`config.mk`:
```
export PLATFORM = ihp-sg13g2
export DESIGN_NAME = pci_target_flat
export DESIGN_NICKNAME = d
export VERILOG_FILES = /design/src/rtl/pci_pkg.sv /design/src/rtl/pci_target_if.sv /design/src/rtl/pci_target_mem.sv /design/src/rtl/pci_target.sv /design/src/flat_wrapper.sv
export SDC_FILE = /design/constraint.sdc
export NUM_CORES = 1
export LEC_CHECK = 0
export BUFFER_PORTS_ARGS = -buffer_cell sg13g2_buf_2
export CAP_MARGIN = 20
export CORE_MARGIN = 25
export CORE_UTILIZATION = 31
export CTS_BUF_LIST = sg13g2_buf_4 sg13g2_buf_8
export DETAILED_ROUTE_END_ITERATION = 10
export SYNTH_ARGS = -nofsm -noshare
export SYNTH_HDL_FRONTEND = slang
export SYNTH_SLANG_ARGS = --single-unit
```
`constraint.sdc`:
```
create_clock -name clk -period 2.1 [get_ports clk]
set_input_delay 0.42 -clock clk [delete_from_list [all_inputs] [get_ports clk]]
set_output_delay 0.42 -clock clk [all_outputs]
set_load 0.005 [all_outputs]
```
`src/rtl/pci_pkg.sv`:
```
// Shared PCI definitions for the target and the initiator device.
// Contents:
//   pci_state_e        target FSM state encoding
//   CMD_READ/CMD_WRITE cbe command encodings sampled with the address
//   PCI_DEPTH_DEFAULT  default number of 32-bit words of target storage
package pci_pkg;

    typedef enum logic [2:0] {
        ST_IDLE    = 3'd0,
        ST_DECODE  = 3'd1,
        ST_TURN    = 3'd2,
        ST_DATA    = 3'd3,
        ST_BACKOFF = 3'd4
    } pci_state_e;

    localparam logic CMD_READ  = 1'b1;
    localparam logic CMD_WRITE = 1'b0;

    localparam int PCI_DEPTH_DEFAULT = 10;

endpackage

```
`src/rtl/pci_target_if.sv`:
```
// Simplified PCI bus bundle between one initiator and the target.
// Signals:
//   frame_n, irdy_n  initiator frame / initiator ready (active-low)
//   cbe              command sampled with the address (1=read, 0=write)
//   ad_in            address/data as sampled by the target
//   ad_out, ad_oe    read data toward the bus and its enable (tri-state external)
//   devsel_n, trdy_n target device select / target ready (active-low)
// Modports: master (initiator side), slave (target side).
//
// Handshake: a data phase completes on a rising edge where both irdy_n=0 and
// trdy_n=0. Either side may hold its ready high to insert wait states; nothing
// moves while either is high. The initiator marks the last phase by driving
// frame_n=1 together with irdy_n=0; frame_n=1 with irdy_n=1 during data is an
// abort.
interface pci_target_if;
    logic        frame_n;
    logic        irdy_n;
    logic        cbe;
    logic [31:0] ad_in;
    logic [31:0] ad_out;
    logic        ad_oe;
    logic        devsel_n;
    logic        trdy_n;

    modport master (
        output frame_n, irdy_n, cbe, ad_in,
        input  ad_out, ad_oe, devsel_n, trdy_n
    );

    modport slave (
        input  frame_n, irdy_n, cbe, ad_in,
        output ad_out, ad_oe, devsel_n, trdy_n
    );
endinterface

```
`src/rtl/pci_target_mem.sv`:
```
// Target word storage: DEPTH x 32, one synchronous write port, one
// combinational read port, synchronous clear of every word.
// Ports:
//   clk    clock
//   clear  synchronous clear, takes priority over a write
//   we     write enable; waddr/wdata write port
//   raddr  read address; rdata combinational read data
module pci_target_mem #(
    parameter int DEPTH = 10,
    parameter int IW    = 4
) (
    input  logic          clk,
    input  logic          clear,
    input  logic          we,
    input  logic [IW-1:0] waddr,
    input  logic [31:0]   wdata,
    input  logic [IW-1:0] raddr,
    output logic [31:0]   rdata
);

    logic [31:0] mem_q [DEPTH];

    always_ff @(posedge clk) begin
        if (clear) begin
            for (int i = 0; i < DEPTH; i++) begin
                mem_q[i] <= '0;
            end
        end else if (we && (int'(waddr) < DEPTH)) begin
            mem_q[waddr] <= wdata;
        end
    end

    // Out-of-range addresses cannot occur from the target, but read as zero
    // rather than indexing past the array.
    assign rdata = (int'(raddr) < DEPTH) ? mem_q[raddr] : '0;

endmodule

```
`src/rtl/pci_target.sv`:
```
// Simplified PCI target with DEPTH words of storage at BASE_ADDR.
// Ports:
//   clk        clock, rising edge
//   reset      synchronous, active-high
//   bus        pci_target_if.slave bundle (frame_n, irdy_n, cbe, ad_in in;
//              ad_out, ad_oe, devsel_n, trdy_n out; all outputs registered)
//   dbg_state  current FSM state
// Configuration:
//   PCI_TARGET_WAIT_EN  when defined, one trdy_n=1 wait cycle precedes every
//                       data phase; undefined gives zero target wait states.
module pci_target
    import pci_pkg::*;
#(
    parameter logic [31:0] BASE_ADDR = 32'h0000_0000,
    parameter int          DEPTH     = PCI_DEPTH_DEFAULT
) (
    input  logic         clk,
    input  logic         reset,
    pci_target_if.slave  bus,
    output pci_state_e   dbg_state
);

    localparam int          IW      = (DEPTH > 1) ? $clog2(DEPTH) : 1;
    localparam logic [31:0] DEPTH_W = 32'(DEPTH);

`ifdef PCI_TARGET_WAIT_EN
    localparam logic TGT_WAIT = 1'b1;
`else
    localparam logic TGT_WAIT = 1'b0;
`endif

    pci_state_e    state_q, state_d;
    logic [31:0]   addr_q, addr_d;
    logic          cmd_q, cmd_d;
    logic [IW-1:0] idx_q, idx_d;
    logic          devsel_n_q, devsel_n_d;
    logic          trdy_n_q, trdy_n_d;
    logic          ad_oe_q, ad_oe_d;
    logic [31:0]   ad_out_q, ad_out_d;

    logic [31:0]   offset;
    logic          hit;
    logic [IW-1:0] idx_inc;
    logic          phase_done;
    logic [IW-1:0] rd_idx;
    logic [31:0]   rd_data;
    logic          mem_we;

    // Offset form of the range check so BASE_ADDR+DEPTH cannot overflow.
    assign offset     = addr_q - BASE_ADDR;
    assign hit        = (addr_q >= BASE_ADDR) && (offset < DEPTH_W);
    assign idx_inc    = (idx_q == IW'(DEPTH - 1)) ? '0 : idx_q + IW'(1);
    assign phase_done = (state_q == ST_DATA) && !bus.irdy_n && !trdy_n_q;

    // In DATA the read port looks one word ahead so ad_out can advance on the
    // completing edge; in TURN it fetches the first word.
    assign rd_idx = (state_q == ST_DATA) ? idx_inc : idx_q;
    assign mem_we = phase_done && (cmd_q == CMD_WRITE);

    pci_target_mem #(
        .DEPTH (DEPTH),
        .IW    (IW)
    ) u_mem (
        .clk   (clk),
        .clear (reset),
        .we    (mem_we),
        .waddr (idx_q),
        .wdata (bus.ad_in),
        .raddr (rd_idx),
        .rdata (rd_data)
    );

    always_comb begin
        state_d    = state_q;
        addr_d     = addr_q;
        cmd_d      = cmd_q;
        idx_d      = idx_q;
        devsel_n_d = devsel_n_q;
        trdy_n_d   = trdy_n_q;
        ad_oe_d    = ad_oe_q;
        ad_out_d   = ad_out_q;

        case (state_q)
            ST_IDLE: begin
                if (!bus.frame_n) begin
                    addr_d  = bus.ad_in;
                    cmd_d   = bus.cbe;
                    state_d = ST_DECODE;
                end
            end
            ST_DECODE: begin
                if (hit) begin
                    idx_d      = offset[IW-1:0];
                    devsel_n_d = 1'b0;
                    if (cmd_q == CMD_WRITE) begin
                        trdy_n_d = TGT_WAIT;
                        state_d  = ST_DATA;
                    end else begin
                        state_d  = ST_TURN;
                    end
                end else begin
                    state_d = ST_IDLE;
                end
            end
            ST_TURN: begin
                ad_oe_d  = 1'b1;
                ad_out_d = rd_data;
                trdy_n_d = TGT_WAIT;
                state_d  = ST_DATA;
            end
            ST_DATA: begin
                if (phase_done) begin
                    idx_d = idx_inc;
                    if (bus.frame_n) begin
                        state_d    = ST_BACKOFF;
                        devsel_n_d = 1'b1;
                        trdy_n_d   = 1'b1;
                        ad_oe_d    = 1'b0;
                        ad_out_d   = '0;
                    end else begin
                        trdy_n_d = TGT_WAIT;
                        if (cmd_q == CMD_READ) begin
                            ad_out_d = rd_data;
                        end
                    end
                end else if (bus.frame_n && bus.irdy_n) begin
                    state_d    = ST_BACKOFF;
                    devsel_n_d = 1'b1;
                    trdy_n_d   = 1'b1;
                    ad_oe_d    = 1'b0;
                    ad_out_d   = '0;
                end else if (trdy_n_q) begin
                    // End of a target wait cycle.
                    trdy_n_d = 1'b0;
                end
            end
            ST_BACKOFF: begin
                // Outputs are already inactive; a new frame here is ignored.
                state_d = ST_IDLE;
            end
            default: begin
                state_d = ST_IDLE;
            end
        endcase
    end

    always_ff @(posedge clk) begin
        if (reset) begin
            state_q    <= ST_IDLE;
            addr_q     <= '0;
            cmd_q      <= CMD_WRITE;
            idx_q      <= '0;
            devsel_n_q <= 1'b1;
            trdy_n_q   <= 1'b1;
            ad_oe_q    <= 1'b0;
            ad_out_q   <= '0;
        end else begin
            state_q    <= state_d;
            addr_q     <= addr_d;
            cmd_q      <= cmd_d;
            idx_q      <= idx_d;
            devsel_n_q <= devsel_n_d;
            trdy_n_q   <= trdy_n_d;
            ad_oe_q    <= ad_oe_d;
            ad_out_q   <= ad_out_d;
        end
    end

    assign bus.devsel_n = devsel_n_q;
    assign bus.trdy_n   = trdy_n_q;
    assign bus.ad_oe    = ad_oe_q;
    assign bus.ad_out   = ad_out_q;
    assign dbg_state    = state_q;

endmodule

```
`src/flat_wrapper.sv`:
```
// flat-port wrapper written by rule: the top's interface ports become plain ports
module pci_target_flat import pci_pkg::*;
#(
    parameter logic [31:0] BASE_ADDR = 32'h0000_0000,
    parameter int          DEPTH     = PCI_DEPTH_DEFAULT
)
  (clk, reset, dbg_state, bus_frame_n, bus_irdy_n, bus_cbe, bus_ad_in, bus_ad_out, bus_ad_oe, bus_devsel_n, bus_trdy_n);
  pci_target_if bus_i ();
  input  logic clk;
  input  logic reset;
  output pci_state_e dbg_state;
  input wire logic [$bits(bus_i.frame_n)-1:0] bus_frame_n;
  input wire logic [$bits(bus_i.irdy_n)-1:0] bus_irdy_n;
  input wire logic [$bits(bus_i.cbe)-1:0] bus_cbe;
  input wire logic [$bits(bus_i.ad_in)-1:0] bus_ad_in;
  output wire logic [$bits(bus_i.ad_out)-1:0] bus_ad_out;
  output wire logic [$bits(bus_i.ad_oe)-1:0] bus_ad_oe;
  output wire logic [$bits(bus_i.devsel_n)-1:0] bus_devsel_n;
  output wire logic [$bits(bus_i.trdy_n)-1:0] bus_trdy_n;
  assign bus_i.frame_n = bus_frame_n;
  assign bus_i.irdy_n = bus_irdy_n;
  assign bus_i.cbe = bus_cbe;
  assign bus_i.ad_in = bus_ad_in;
  assign bus_ad_out = bus_i.ad_out;
  assign bus_ad_oe = bus_i.ad_oe;
  assign bus_devsel_n = bus_i.devsel_n;
  assign bus_trdy_n = bus_i.trdy_n;
  pci_target #(.BASE_ADDR(BASE_ADDR), .DEPTH(DEPTH)) u_core (.clk(clk), .reset(reset), .bus(bus_i), .dbg_state(dbg_state));
endmodule
```
Word level (Yosys, flattened, before mapping) --
Memories as Yosys holds them, arrays and structs flattened. Index checks and enable logic that the tools add are counted.
Word-level totals: register bits 75, RAM bits 320, input bits 37, output and inout port bits 38, memories 1
Memories:
- u_core.u_mem.mem_q | words 10, width 32, read ports 1, clocked after Yosys merged registers in 0, write ports 10, RTL line pci_target_mem.sv:21 | logic [31:0] mem_q [DEPTH];
Cells by class: $add $sub $neg 1, order comparisons 3, equality and inequality tests 11, multiplexer cells 41, bitwise operators 2, reduce and logical (&&, ||, !) cells 19
Operators with widths (number):
- 2-to-1 mux 32 bit | 6
- case mux 32 bit (2 select lines) | 1
- < comparator 32 x 4 -> 1 bit (second input constant) | 1
- OR reduction 32 bit | 1
- 2-to-1 mux 4 bit | 5
- 2-to-1 mux 1 bit | 19
- AND reduction 3 bit | 5
- 2-to-1 mux 3 bit | 4
- case mux 3 bit (4 select lines) | 1
- < comparator 4 bit (second input constant) | 2
- case mux 4 bit (2 select lines) | 1
- == test 3 x 2 -> 1 bit (second input constant) | 2
- logical AND 1 bit | 5
- adder 4 x 1 -> 4 bit (second input constant) | 1
- == test 4 bit (second input constant) | 1
- inequality test 2 x 1 -> 1 bit (second input constant) | 2
- inequality test 2 bit (second input constant) | 2
- inequality test 4 x 3 -> 1 bit (second input constant) | 1
- case mux 1 bit (2 select lines) | 2
- AND reduction 4 bit | 1
- nonzero test 2 bit | 2
- == test 3 x 1 -> 1 bit (second input constant) | 1
- logical NOT 3 bit | 1
- inequality test 3 x 2 -> 1 bit (second input constant) | 1
- other kinds (7) | 9

Longest topological paths before layout --
depth after elaboration 10, gate-level depth with buffers 12

Modules after synthesis --
Synthesis repeated with hierarchy kept, for this count alone.
Second synthesis, totals: cell total of the unflattened synthesis 1885, area, all modules 36488.1 µm²
By module, submodules not included:
- pci_target_mem | times used 1, cells each 1494, area an instance 30088.7 µm², seq. area each 15676.4 µm²
- pci_target | times used 1, cells each 391, area an instance 6399.4 µm², seq. area each 3674.2 µm²

Worst setup path before layout --
OpenSTA, ideal clock, no wires.
path type input port to flip-flop, start input port reset, end memory u_core.u_mem.mem_q[1][23], setup time 127 ps, arrival 1305 ps, setup slack 668 ps, stages 9, path buffers 4, path through buf_1 > nor2_1 > nand3_1 > buf_4 > nor4_2 > buf_8 > buf_8 > nand2_2 > o21ai_1
RTL lines:
- from (decl) | RTL line flat_wrapper.sv:10 | input logic reset;
- to (decl) | RTL line pci_target_mem.sv:21

Worst setup path in the final report --
start register u_core.idx_q[1], end register u_core.ad_out_q[11] (netlist: u_core.bus.ad_out[11])
Between the ends: word-level cells in the longest chain between the ends 9, elaborated cells between the ends (all ways) 11, those cells by class add/sub: 1; order compare: 1; eq/ne: 1; mux: 7; memory: 1
Ends and longest elaborated chain:
- from (decl) | RTL line pci_target.sv:35 | logic [IW-1:0] idx_q, idx_d;
- from (signal assigned) | RTL line pci_target.sv:161 | idx_q <= idx_d;
- adder 4 x 1 -> 4 bit / == test 4 bit (equally long branches) | RTL line pci_target.sv:52 | assign idx_inc = (idx_q == IW'(DEPTH - 1)) ? '0 : idx_q + IW'(1);
- 2-to-1 mux 4 bit | RTL line pci_target.sv:52
- 2-to-1 mux 4 bit (*) | RTL line pci_target.sv:57 | assign rd_idx = (state_q == ST_DATA) ? idx_inc : idx_q;
- memory (10 x 32 bit) / < comparator 4 bit (equally long branches)
- 2-to-1 mux 32 bit (*) | RTL line pci_target_mem.sv:35 | assign rdata = (int'(raddr) < DEPTH) ? mem_q[raddr] : '0;
- 2-to-1 mux 32 bit | RTL line pci_target.sv:122 | if (cmd_q == CMD_READ) begin
- 2-to-1 mux 32 bit | RTL line pci_target.sv:114 | if (bus.frame_n) begin
- 2-to-1 mux 32 bit | RTL line pci_target.sv:112 | if (phase_done) begin
- case mux 32 bit (2 select lines) (*) | RTL line pci_target.sv:83 | case (state_q)
- to (signal assigned) | RTL line pci_target.sv:165 | ad_out_q <= ad_out_d;
- to (decl) | RTL line pci_target.sv:39 | logic [31:0] ad_out_q, ad_out_d;
Mark *: on every way between the ends. The rest lies on a longest branch, timed or not. The select of a mux whose other input is x is not followed. A chain may end at the register's enable or synchronous reset.

==> flow_summary_export.csv <==
group,metric,value,unit
run_status,status,"finished clean",
floorplanning,core_area,129000,sq um
pwr,total_power,15.0,mW
detailed_routing,vias_per_cell,5.84,
clock_network,cts_made_buffers,59,
hold_path,min_path_type,"in -> reg",
setup_path,cp.buffers_inverters,4,
sta,rsz0062_at_grt,"no",
setup_path,path_cells,"buf_1, buf_1, buf_1, buf_1, mux2_1, o21ai_1, a21oi_1, o21ai_1, nand3_1",
detailed_routing,wire_per_inst,27.2,um
grt,grt_use_total,0.0663,
pwr,ir_drop,13900,uV
synth,ys_seq_area_frac,0.480,
clock_network,htreeDepth,3,
clock_network,max-clock-path-buffers,3,
detailed_routing,drc,0,
layout,final_common_cell,"nand2_1",
sta,maxSlewViolCount,0,
setup_path,crit_path_frequent_cell,"buf_1",
synth,synth_top_area_share,0.480,
setup_path,start_kind,"flop",
floorplanning,initial_core_util,0.312,
sta,drv_fanout,0,
layout,drive_gt1_frac,0.0760,
sta,fin_skew,0.00999,ns
detailed_routing,wl,88300,um
synth,syn_area_per_cell,15.5,sq um
place,io_buffers,74,
clock_network,clock_latency,0.34,ns
floorplanning,die_y,411,um
grt,grt-ovfl-total,0,
synth,synth.area.top_cells,"dfrbpq_1 48%, nand2_1 13%, o21ai_1 11%, mux2_1 6.0%, buf_8 2.6%",
detailed_routing,ant_nets,0,
grt,grt_antenna_before_repair,0,
synth,yosysTopAreaCell,"dfrbpq_1",
grt,grt_pass1_wl,134000,um
grt,grt_max_degree,9,
place,gp_congestion,0.489,
flow_run,drv_cap,0,
clock_network,postCtsSetupRepairBufs,0,
synth,netlist_area,40300,sq um
clock_network,clock-root-buffer,"buf_8",
detailed_routing,vias,19001,
place,dpl.hpwl,69500,um
setup_path,critPathSlowestCell,"buf_1",
setup_path,crit_family,"buffers and inverters",
synth,synth_cells,2604,
sta,fin_tns_setup,0,ns
clock_network,clock-sinks,395,
clock_network,cts_resized,0,
synth,yosysWarnings,4,
setup_path,cp-end-kind,"flop",
layout,layout_common_cells,"742 x nand2_1, 489 x o21ai_1, 395 x dfrbpq_1, 395 x tiehi, 311 x buf_1",
sta,min_period_over_period,0.923,
clock_network,hold_buffers,0,
synth,ys_types,31,
floorplanning,rows,95,
detailed_routing,first_pass_iters,5,
floorplanning,io_pins,75,
floorplanning,dieArea,169000,sq um
sta,setup_violations,0,
clock_network,cts_tree,"done",
sta,relSlewSlack,0.829,
clock_network,path_clk_slew,0.03,ns
pwr,powerDensity,328,nW/um^2
layout,area_growth_syn_to_layout,13.3,%
setup_path,required,2.30,ns
setup_path,critical_path_arrival,2.13,ns
detailed_routing,detail_route.iter0.violations,1036,
setup_path,worst-path-max-fanout,8,
floorplanning,die_w,411,um
sta,period_needed,1.94,ns
floorplanning,taps,0,
setup_path,path_class,"reg -> reg",
layout,antenna_cells_inserted,0,
setup_path,max_stage_delay,0.28,ns
sta,fmax,516,MHz
grt,grt_pass1_vias,18748,
sta,tightest_slew,0.428,ns
synth,ys_ff_latch,395,
layout,final_net_count,3281,
sta,hold_viol,0,
pwr,p_leak,5400,nW
## registers in the layout (all words and copies together), names as in the netlist
signal and cells:
u_core.addr_q 32, u_core.bus.ad_oe 1, u_core.bus.ad_out 32, u_core.bus.devsel_n 1, u_core.bus.trdy_n 1, u_core.cmd_q 1
u_core.dbg_state 3, u_core.idx_q 4, u_core.u_mem.mem_q 320
## final timing paths
kind	start	end	slack (ns)	cells past startpoint
worst min register to register	u_core.u_mem.mem_q[9][9]	u_core.u_mem.mem_q[9][9]	0.28	2
worst min-delay path	bus_ad_in[29]	u_core.u_mem.mem_q[8][29]	0.27	3
worst max register to register	u_core.idx_q[1]	u_core.bus.ad_out[11]	0.16	9
worst max-delay path	u_core.idx_q[1]	u_core.bus.ad_out[11]	0.16	9
## cells in the mapped netlist
cell	instances
nand2_2	26
tiehi	1
mux2_1	134
buf_2	63
buf_1	135
xnor2_1	1
buf_4	29
nand2b_1	5
nor3_1	30
buf_8	44
or3_1	36
nor2_1	80
a21o_1	35
and3_1	1
nor4_2	5
nand3_1	66
a221oi_1	30
or2_1	5
nand4_1	4
and2_1	44
inv_1	11
dfrbpq_1	395
nor4_1	8
nand3b_1	3
and4_1	2
a21oi_1	114
a22oi_1	33
nor3_2	5
nand2_1	742
o21ai_1	489
nor2b_1	28
## cells by family (layout without fill, tap and decap cells)
group,after synthesis,in the layout,synth area share
simple gates,1090,1090,0.216
compound gates,701,701,0.166
flops,395,395,0.480
buf+inv,282,536,0.0762
mux,134,134,0.0603
other cells,1,395,0.000180
xor+xnor,1,1,0.000360
## through the flow
stage                      util  cell area [sq um]  setup WS [ns]  hold slack, ns  cells
after floorplan               -              43200          0.668           0.262   2998
after global placement    0.341              44100          0.199           0.271   3183
after detailed placement  0.341              44100          0.171           0.277   3183
after CTS                 0.353              45700          0.199           0.228   3252
after global routing      0.353              45700        0.00478           0.222   3252
final                     0.353              45700          0.161           0.267   3252
## layout make-up
class | count | area [sq um]
Clock buffer | 65 | 1530
Clock inverter | 4 | 23.6
Fill cell | 8364 | 83600
Inverter | 11 | 59.9
Multi-Input combinational cell | 1926 | 17900
Sequential cell | 395 | 19400
Tie cell | 395 | 2870
Timing Repair Buffer | 456 | 3940
## metal layers
layer / vias up / wire, um / global-route usage
Metal1: 10001 / - / -
Metal2: 8611 / 48200 / 0.170
Metal3: 383 / 37100 / 0.101
Metal4: 6 / 2940 / 0.00113
Metal5: - / 38 / 0
## power by group
group	total, mW	internal [mW]	switching (mW)
logic	0.458	0.106	0.352
clock network	4.28	2.28	1.99
registers	10.2	10.2	0.0161
total	15.0	12.6	2.36
## worst min-delay path, stage by stage
cell	delay [ns]
buf_2	0.07
nand2_1	0.04
o21ai_1	0.04
No activity file was read; power rests on OpenSTA's default activity.
